## config.mk

```make
export PLATFORM = asap7
export DESIGN_NAME = mem_master
export DESIGN_NICKNAME = d
export VERILOG_FILES = /design/src/rtl/mem_master.sv
export SDC_FILE = /design/constraint.sdc
export NUM_CORES = 1
export LEC_CHECK = 0
export BUFFER_PORTS_ARGS = -buffer_cell BUFx2_ASAP7_75t_R
export CAP_MARGIN = 20
export CORE_MARGIN = 1.2
export CORE_UTILIZATION = 34
export CORNER = TC
export CTS_CLUSTER_DIAMETER = 50
export DETAILED_ROUTE_END_ITERATION = 10
export GPL_TIMING_DRIVEN = 1
export PLACE_DENSITY = 0.63
export SKIP_CTS_REPAIR_TIMING = 1
export SLEW_MARGIN = 20
export SYNTH_ARGS = -nofsm -noshare
export SYNTH_HDL_FRONTEND = slang
export SYNTH_SLANG_ARGS = --single-unit
```

## constraint.sdc

```tcl
# times in ps, capacitances in fF
create_clock -name clk -period 390 [get_ports clk]
set_input_delay 19.5 -clock clk [delete_from_list [all_inputs] [get_ports clk]]
set_output_delay 19.5 -clock clk [all_outputs]
set_load 2 [all_outputs]
```

## src/rtl/mem_master.sv

```systemverilog
// mem_master: burst read/write initiator for the single-port word memory; MEM_MASTER_VERIFY_EN adds write read-back verify.
module mem_master #(
  parameter int WORD_SIZE = 16,
  parameter int ADDR_SIZE = 16,
  parameter int LEN_SIZE  = 8
) (
  input  logic                 clk,
  input  logic                 rst,
  input  logic                 req_valid,
  output logic                 req_ready,
  input  logic                 req_write,
  input  logic [ADDR_SIZE-1:0] req_addr,
  input  logic [LEN_SIZE-1:0]  req_len,
  input  logic                 wr_valid,
  output logic                 wr_ready,
  input  logic [WORD_SIZE-1:0] wr_data,
  output logic                 rd_valid,
  input  logic                 rd_ready,
  output logic [WORD_SIZE-1:0] rd_data,
  output logic                 done,
  output logic                 err,
  output logic [ADDR_SIZE-1:0] mem_addr,
  output logic [WORD_SIZE-1:0] mem_data_in,
  output logic                 mem_en_write,
  input  logic [WORD_SIZE-1:0] mem_data_out
);
`ifdef MEM_MASTER_VERIFY_EN
  typedef enum logic [2:0] {IDLE, WRITE, READ_ISSUE, READ_HOLD, VERIFY} state_t;
`else
  typedef enum logic [1:0] {IDLE, WRITE, READ_ISSUE, READ_HOLD} state_t;
`endif
  state_t state, state_n;
  logic [ADDR_SIZE-1:0] cur_addr;
  logic [LEN_SIZE-1:0] len, count;
  logic last, accept, advance;
  assign last = count == len;
  assign accept = state == IDLE && req_valid;
  assign req_ready = state == IDLE;
  assign wr_ready = state == WRITE;
  assign mem_en_write = state == WRITE && wr_valid;
  assign mem_addr = state == IDLE ? '0 : cur_addr;
  assign mem_data_in = wr_data;
  assign rd_valid = state == READ_HOLD;
  // advance marks the completion of a beat: address/count step or burst end
  always_comb begin
    state_n = state;
    advance = 1'b0;
    case (state)
      IDLE: state_n = req_valid ? (req_write ? WRITE : READ_ISSUE) : IDLE;
`ifdef MEM_MASTER_VERIFY_EN
      WRITE: state_n = wr_valid ? VERIFY : WRITE;
      VERIFY: begin
        advance = 1'b1;
        state_n = last ? IDLE : WRITE;
      end
`else
      WRITE: begin
        advance = wr_valid;
        state_n = wr_valid && last ? IDLE : WRITE;
      end
`endif
      READ_ISSUE: state_n = READ_HOLD;
      READ_HOLD: begin
        advance = rd_ready;
        state_n = rd_ready ? (last ? IDLE : READ_ISSUE) : READ_HOLD;
      end
      default: state_n = IDLE;
    endcase
  end
  always_ff @(posedge clk or negedge rst)
    if (!rst) state <= IDLE;
    else state <= state_n;
  always_ff @(posedge clk or negedge rst) begin
    if (!rst) begin
      cur_addr <= '0;
      len <= '0;
      count <= '0;
      rd_data <= '0;
      done <= 1'b0;
    end else begin
      done <= advance && last;
      if (accept) begin
        cur_addr <= req_addr;
        len <= req_len;
        count <= '0;
      end else if (advance && !last) begin
        cur_addr <= cur_addr + ADDR_SIZE'(1);
        count <= count + LEN_SIZE'(1);
      end
      if (state == READ_ISSUE) rd_data <= mem_data_out;
    end
  end
`ifdef MEM_MASTER_VERIFY_EN
  logic [WORD_SIZE-1:0] wr_latch;
  always_ff @(posedge clk or negedge rst) begin
    if (!rst) begin
      wr_latch <= '0;
      err <= 1'b0;
    end else begin
      if (mem_en_write) wr_latch <= wr_data;
      if (accept) err <= 1'b0;
      else if (state == VERIFY && mem_data_out != wr_latch) err <= 1'b1;
    end
  end
`else
  assign err = 1'b0;
`endif
endmodule

```

==> results of run 1 <==
==> cell usage in the layout (no fill, tap or decap), types with 2 or more instances in the layout <==
cell / instances
BUFx2: 157
DFFASRHQNx1: 51
TIEHIx1: 51
NOR2x1: 44
AO21x1: 25
INVx1: 23
AND2x2: 21
OAI21x1: 18
OR3x1: 15
OR2x2: 11
AO31x2: 11
XNOR2x2: 10
OA211x2: 8
OR4x1: 7
BUFx3: 7
BUFx4: 5
AND3x1: 3
NAND2x1: 3
AOI211x1: 3
OA21x2: 3
OR5x1: 3
AND4x1: 2
AO32x1: 2
BUFx16f: 2
==> cell families after synthesis <==
logic type | after synthesis
DFF | 51
AOI/OAI and AO/OA | 75
other | 2
buffers and inverters | 58
and+or+nand+nor | 110
xor gates and xnor gates | 10
==> worst paths after layout <==
path | start | endpoint | depth (start not counted)
min in group asynchronous | rst | cur_addr[3] | 5
min | req_addr[8] | cur_addr[8] | 4
max | cur_addr[0] | cur_addr[13] | 6
max reg2reg | cur_addr[0] | cur_addr[13] | 6
min reg2reg | len[1] | len[1] | 2
max in group asynchronous | rst | state[1] | 7
==> power by group <==
part	leakage (nW)	total [mW]	internal, mW	switching, mW
Clock	1.07	0.0868	0.0378	0.0489
Sequential	9.23	0.356	0.264	0.0920
Combinational	31.2	0.483	0.258	0.225
Total	41.5	0.926	0.560	0.366
==> critical path: cells and delay by family (launching register included) <==
| kind | cells | cell delay [ps] |
|---|---|---|
| buf+inv | 1 | 20 |
| compound gates | 2 | 58 |
| flops | 1 | 86 |
| simple gates | 3 | 169 |
==> flip-flops by register name (all words and copies together), names as in the netlist <==
signal,flops
count,8
state,2
cur_addr,16
len,8
done,1
rd_data,16
==> metal layers <==
layer | global-route usage [%] | vias up | wire length, µm
M1 | - | 1333 | -
M2 | 12.9 | 1853 | 354
M3 | 10.6 | 173 | 442
M4 | 1.86 | 84 | 68
M5 | 3.32 | 4 | 69
M6 | 0.0646 | 0 | 0
M7 | 0 | - | 0
==> area by class of cell <==
type	instances	area, µm²
Clock buffer	7	0.787
Clock inverter	1	0.0875
Fill cell	646	65.9
Inverter	23	1.01
Multi-Input combinational cell	195	21.1
Sequential cell	51	19.3
Tap cell	82	2.39
Tie cell	52	2.27
Timing Repair Buffer	165	12.6
==> impl_metrics.toml, run 1 <==
[placement]
place_area_um2 = 52.7
dp.cells = 492
place_congestion = 0.561
io_buffers = 82
post-place-ws_ps = 56.5
hpwlAfterDp_um = 685

[floorplan]
dieArea_um2 = 190
die_h_um = 13.8
start_util_pct = 35.1
boundaryPins = 116
die_w_um = 13.8
core_area_um2 = 126
rows = 41

[critical_path]
worst_setup_path_start_kind = "flop"
cpPeakStageDelay_ps = 86
critPathCaptureType = "flop"
path_cells = "OR5x1 > OR3x2 > OR4x1 > OA21x2 > AO32x1 > BUFx2"
cp.arrival_ps = 393
required_ps = 446
critPathMaxFanout = 7
reg2reg_setup_slack_ps = 53
criticalPathCategory = "flop to flop"
crit_slowest_cell = "DFFASRHQNx1"

[power]
p_leak_nw = 41.5
p_per_area_nw_per_um2 = 15500
max-vdd-ir-drop_mv = 3.55
p_total_mw = 0.926

[synthesis]
synth-simple-area-share_pct = 22.3
synth_area_um2 = 44.1
synth.top_cell.area_share_pct = 43.8
synth-seq-cells = 51
synth_compound_area_share_pct = 21.9
synth_area_leaders = "DFFASRHQNx1 (44%), NOR2x1 (8.7%), AO31x2 (5.8%), BUFx2 (5.5%), AO21x1 (5.0%)"
synth-main-ff-cell = "DFFASRHQNx1"
synth-async-reset-ratio_pct = 100
syn_inst = 306
syn_area_per_cell_um2 = 0.144
synth_xor_area_share_pct = 3.64
yosysTopAreaCell = "DFFASRHQNx1"
synth_comb_area_leader = "simple AND/OR/NAND/NOR gates"
synth-adder-area-share_pct = 0
yosys.cell_count.top_type = "DFFASRHQNx1"
yosysUniqueCellTypes = 29
yosysSeqAreaShare_pct = 43.8
netlist_top_cells_count = "DFFASRHQNx1 (51), NOR2x1 (44), BUFx2 (33)"
yosysWarnings = 1

[clock_tree]
cts.sinks = 51
clkLatencyLatePin_ps = 60
clock_path_buffers = 2
cts_made_buffers = 5
htreeDepth = 2
cts_tree = "built"
ctsRootBufferMaster = "BUFx4"
clkTransAtPathRegs_ps = 30

[hold_path]
hold_class = "input pin to flop"

[run]
cap_violations = 0

[route]
drc = 0
dr.pass1.iters = 3
viasPerCell = 5.98
ant_nets = 0
vias = 3447
drt-total-wl_um = 935
first_iter_violations = 75
wire_per_inst_um = 1.62

[global_routing]
grt_use_total_pct = 5.80
grt_overflow = 0
grt_max_degree = 52
grt_pass1_wl_mm = 1.44
grt_pass1_vias = 2869

[finish]
drive_above_1_share_pct = 48.6
nets = 555
antennaDiodeCount = 0
post-route-util_pct = 47.5
layout.cells.non_filler = 576
area_growth_pct = 35.1
fin_area_um2 = 59.6

[sta]
whs_ps = 3.50
finalMaxSlewViolations = 0
setup_ws_ps = 53.0
fin_crit_sh_pct = 86.4
final.min_clock_period_ps = 337
setup-tns-final_ps = 0
report.final.hold_viol_count = 0
fmax_mhz = 2970
fin_skew_ps = 5.09
timing.slew.headroom_pct = 55.5
rsz0062_at_grt = "false"
tightest_slew_ps = 142
setup_viol = 0

[run_status]
outcome = "completed"
No activity file was read; power rests on OpenSTA's default activity.
==> run 2, diff against run 1 <==
Settings changed: PLACE_DENSITY 0.63 to not set, PLACE_DENSITY_LB_ADDON set to 0.08.
==> impl_metrics.toml, run 2 (synthesis gave the netlist of run 1 again) <==
[run_status]
outcome = "completed"

[floorplan]
dieArea_um2 = 190
die_w_um = 13.8
rows = 41
core_area_um2 = 126
boundaryPins = 116
die_h_um = 13.8
start_util_pct = 35.1

[critical_path]
criticalPathCategory = "flop to flop"
reg2reg_setup_slack_ps = 56
required_ps = 446
cpPeakStageDelay_ps = 85
cp.arrival_ps = 390
critPathMaxFanout = 7
worst_setup_path_start_kind = "flop"
path_cells = "OR5x1 > OR3x2 > OR4x1 > OA21x2 > AO32x1 > BUFx2"
r2r-start = "cur_addr[0]"
critPathCaptureType = "flop"
reg2reg_depth = 6
r2r_end = "cur_addr[13]"
startpoint = "cur_addr[0]"
crit_slowest_cell = "DFFASRHQNx1"

[placement]
io_buffers = 82
hpwlAfterDp_um = 700
place_congestion = 0.546

[power]
p_leak_nw = 41.7
p_per_area_nw_per_um2 = 15500
max-vdd-ir-drop_mv = 3.36

[route]
drt-total-wl_um = 967
wire_per_inst_um = 1.67
dr.pass1.iters = 3
vias = 3405
m4_length_um = 57
viasPerCell = 5.89
drc = 0
wirelength_m2_um = 376
ant_nets = 0
m3_length_um = 464
top_layer = "M5"
first_iter_violations = 81

[global_routing]
grt_pass1_vias = 2957
grt_overflow = 0
grt_use_total_pct = 5.91
grt_pass1_wl_mm = 1.45
grt_max_degree = 52

[sta]
rsz0062_at_grt = "false"
finalMaxSlewViolations = 0
final.min_clock_period_ps = 334
report.final.hold_viol_count = 0
fin_crit_sh_pct = 85.6
fin_skew_ps = 4.13
fmax_mhz = 3000
tightest_slew_ps = 145
timing.slew.headroom_pct = 54.8
setup-tns-final_ps = 0
setup_viol = 0

[clock_tree]
clock_path_buffers = 2
htreeDepth = 2
cts_tree = "built"
clkTransAtPathRegs_ps = 28
clkLatencyLatePin_ps = 59
cts_made_buffers = 5
cts.sinks = 51
ctsRootBufferMaster = "BUFx4"

[hold_path]
hold_class = "input pin to flop"
hold_end = "cur_addr[13]"
holdPathStages = 3
hold_start = "req_valid"

[run]
cap_violations = 0

[finish]
layout_common_cells = "BUFx2 (159), DFFASRHQNx1 (51), TIEHIx1 (51)"
antennaDiodeCount = 0
area_growth_pct = 35.5
drive_above_1_share_pct = 48.8
nets = 557
reg_top3 = "cur_addr (16), rd_data (16)"
layout_commonest_cell = "BUFx2"
post-route-util_pct = 47.6
## run 2: changes by cell type in the layout (fill, tap and decap cells not counted)
cell     delta
BUFx12f     +1
BUFx16f     -1
BUFx2       +2
BUFx6f      +1
INVx4       -1
## run 2: area by class of cell
| type | count | area [µm²] |
|---|---|---|
| clock buffers | 8 | 0.860 |
| fillers | 687 | 65.8 |
| inverters | 23 | 1.01 |
| multi-input cells | 195 | 21.1 |
| flip-flops and latches | 51 | 19.3 |
| well taps | 82 | 2.39 |
| tie cells | 52 | 2.27 |
| repair buffers | 167 | 12.8 |
## run 2: where the power goes
part	internal, mW	switching, mW
combinational	0.260	0.226
sequential	0.264	0.0902
clock	0.0391	0.0482
## run 2: worst max path at each step
stage | end | depth (start not counted) | slack, ps
6_report | cur_addr[13] | 6 | 56
5_1_grt | cur_addr[13] | 6 | 49
4_1_cts | cur_addr[12] | 5 | 62
3_5_place_dp | cur_addr[12] | 5 | 66
3_3_place_gp | cur_addr[12] | 5 | 72
2_1_floorplan | cur_addr[12] | 5 | 81
## run 2: stage by stage
step,instance area (µm²),hold slack [ps],worst slack [ps],cells,total power [mW]
4_1_cts,53.7,-25.4,62.3,501,0.919
6_report,59.7,5.03,56.2,578,0.928
3_5_place_dp,52.8,39.0,66.1,493,0.832
2_1_floorplan,46.3,-1.66,81.4,356,0.732
3_3_place_gp,52.8,39.0,71.6,493,0.830
5_1_grt,59.7,1.84,49.4,578,0.969
## run 2: routing by layer
metal	global-route usage, %	up-vias
M1	-	1337
M2	12.3	1827
M3	11.3	149
M4	2.16	92
M5	3.27	0
M6	0	0
M7	0	-
## run 2: critical path: cells and delay by family, from the launching register on
family / cells / cell delay [ps]
buf+inv: 1 / 19
flops: 1 / 85
compound gates: 2 / 57
simple gates: 3 / 169
==> run 3, diff against run 2 <==
Settings changed: ABC_AREA set to 1, CORE_UTILIZATION 34 to 45.
Clock period 390 ps to 290 ps, I/O delays scaled along.
==> impl_metrics.toml, run 3 <==
[synthesis]
synth_xor_area_share_pct = 6.78
synth-async-reset-ratio_pct = 100
yosysSeqAreaShare_pct = 37.1
synth_area_leaders = "DFFASRHQNx1 (37%), NOR2x1 (11%), AO21x1 (6.2%), NAND2x1 (6.1%), AND3x1 (5.2%)"
synth-simple-area-share_pct = 29.6
synth.top_cell.area_share_pct = 37.1
yosys.cell_count.top_type = "NOR2x1"
synth_compound_area_share_pct = 17.0
synth-adder-area-share_pct = 0
synth-main-ff-cell = "DFFASRHQNx1"
syn_inst = 401
synth_comb_area_leader = "simple AND/OR/NAND/NOR gates"
syn_area_per_cell_um2 = 0.130
netlist_top_cells_count = "NOR2x1 (67), DFFASRHQNx1 (51), INVx1 (42)"
yosysWarnings = 1
yosysTopAreaCell = "DFFASRHQNx1"
synth-seq-cells = 51
synth_area_um2 = 52.1
yosysUniqueCellTypes = 28

[floorplan]
boundaryPins = 116
die_w_um = 13.2
core_area_um2 = 113
start_util_pct = 46.2
die_h_um = 13.2
dieArea_um2 = 173
rows = 39

[critical_path]
cp_common_cell = "NOR2x1"
worst-path-buf-inv = 1
r2r-start = "count[1]"
r2r_end = "cur_addr[9]"
criticalPathCategory = "flop to flop"
cpLargestDelayFamily = "flip-flops"
cpPeakStageDelay_ps = 79
crit_slowest_cell = "DFFASRHQNx1"
worst_setup_path_start_kind = "flop"
required_ps = 333
cp.arrival_ps = 317
reg2reg_depth = 8
critPathMaxFanout = 13
reg2reg_setup_slack_ps = 16
path_cells = "XOR2x2 > NOR2x1 > NAND2x1 > NOR2x1 > OAI21x1 > BUFx6f > AOI21x1 > NOR2x2"
critPathCaptureType = "flop"

[finish]
drive_above_1_share_pct = 39.5
multi_input_area_um2 = 27.8
layout_common_cells = "BUFx2 (151), NOR2x1 (67), DFFASRHQNx1 (51), TIEHIx1 (51), INVx1 (42)"
antennaDiodeCount = 0
area_growth_pct = 31.9
fill_cells = 622
nets = 664
layout_commonest_cell = "BUFx2"
reg_top3 = "cur_addr (16), rd_data (16)"
post-route-util_pct = 61.0
seqCellArea_um2 = 19.3

[global_routing]
grt_overflow = 0
grt_pass1_wl_mm = 1.65
grt_max_degree = 52
grt_use_total_pct = 7.12
grt_pass1_vias = 3578

[route]
first_iter_violations = 42
dr.pass1.iters = 4
vias = 3984
drc = 0
drt-total-wl_mm = 1.05
ant_nets = 0
wire_per_inst_um = 1.54
viasPerCell = 5.85

[clock_tree]
clkTransAtPathRegs_ps = 31
cts.sinks = 51
cts_tree = "built"
htreeDepth = 2
clock_path_buffers = 2
clkLatencyLatePin_ps = 60
ctsRootBufferMaster = "BUFx4"
cts_made_buffers = 5

[placement]
hpwlAfterDp_um = 780
io_buffers = 82
place_congestion = 0.542
post-place-ws_ps = 14.0

[power]
p_leak_nw = 54.5
p_per_area_nw_per_um2 = 13700
max-vdd-ir-drop_mv = 6.72

[hold_path]
holdPathStages = 5
hold_class = "input pin to flop"
hold_start = "req_addr[15]"
hold_end = "cur_addr[15]"

[sta]
timing.slew.headroom_pct = 65.2
final.min_clock_period_ps = 274
rsz0062_at_grt = "false"
report.final.hold_viol_count = 0
fin_crit_sh_pct = 94.4
finalMaxSlewViolations = 0
setup_ws_ps = 16.1
setup_viol = 0
fmax_mhz = 3650
fin_skew_ps = 4.74
setup-tns-final_ps = 0
tightest_slew_ps = 111

[run]
cap_violations = 0

[run_status]
outcome = "completed"
[run 3: cell count changes after synthesis, moves of 11 or more]
cell	previous run	this run
AND2x2	21	4
INVx1	23	42
AND3x1	3	31
AO21x1	25	37
OR3x1	15	1
AOI21x1	1	19
AO31x2	11	0
NAND2x1	3	36
NOR2x1	44	67
XOR2x2	0	13
[run 3: cell type report]
cell class | instances | area share [%]
clock inverter | 3 | 0.425
tie | 52 | 3.31
clock buffer | 5 | 0.743
tap | 78 | 3.31
multi-input combinational | 269 | 40.5
inverter | 42 | 2.68
sequential | 51 | 28.2
timing repair buffer | 181 | 20.9
[run 3: worst max path at each step]
| stage | startpoint | to | slack, ps | depth (start not counted) |
|---|---|---|---|---|
| after floorplan | count[3] | count[7] | 4 | 7 |
| after global placement | state[0] | cur_addr[4] | 19 | 7 |
| after CTS | state[1] | mem_addr[7] | -27 | 4 |
| final | count[1] | cur_addr[9] | 16 | 8 |
| after global routing | count[4] | cur_addr[9] | 6 | 8 |
| after detailed placement | state[0] | cur_addr[15] | 14 | 7 |
[run 3: power by group]
part	leakage [nW]	switching, mW	internal, mW
Combinational	44.7	0.256	0.262
Clock	0.955	0.0723	0.0377
Sequential	8.82	0.0520	0.264
[run 3: tightest hold or removal path, stage by stage]
cell and delay [ps]:
BUFx2 15, BUFx2 17, AND3x1 16, AOI21x1 9, OAI21x1 9
[run 3: routing by layer]
layer  vias to the layer above  global-route usage [%]  wire length [µm]
M1                        1597                       -                 -
M3                         189                    13.8               514
M4                          84                    1.76                68
M7                           -                       0                 0
M5                           4                    2.94                61
M2                        2110                    16.3               406
M6                           0                  0.0704                 0
[run 3: logic make-up (layout without fill, tap and decap cells)]
group | after synthesis | in the layout
xor gates and xnor gates | 22 | 22
AOI/OAI and AO/OA | 85 | 85
DFF | 51 | 51
and+or+nand+nor | 162 | 162
buffers and inverters | 79 | 231
other | 2 | 52
[run 3: metrics by stage]
| stage | cells | total power, mW | hold slack [ps] | instance area (µm²) |
|---|---|---|---|---|
| global route | 681 | 0.985 | 0.112 | 68.7 |
| global placement | 598 | 0.815 | 29.0 | 61.7 |
| finish | 681 | 0.944 | 1.49 | 68.7 |
| detailed placement | 598 | 0.818 | 29.0 | 61.7 |
| floorplan | 451 | 0.713 | -6.66 | 54.3 |
| CTS | 606 | 0.929 | -31.7 | 62.5 |
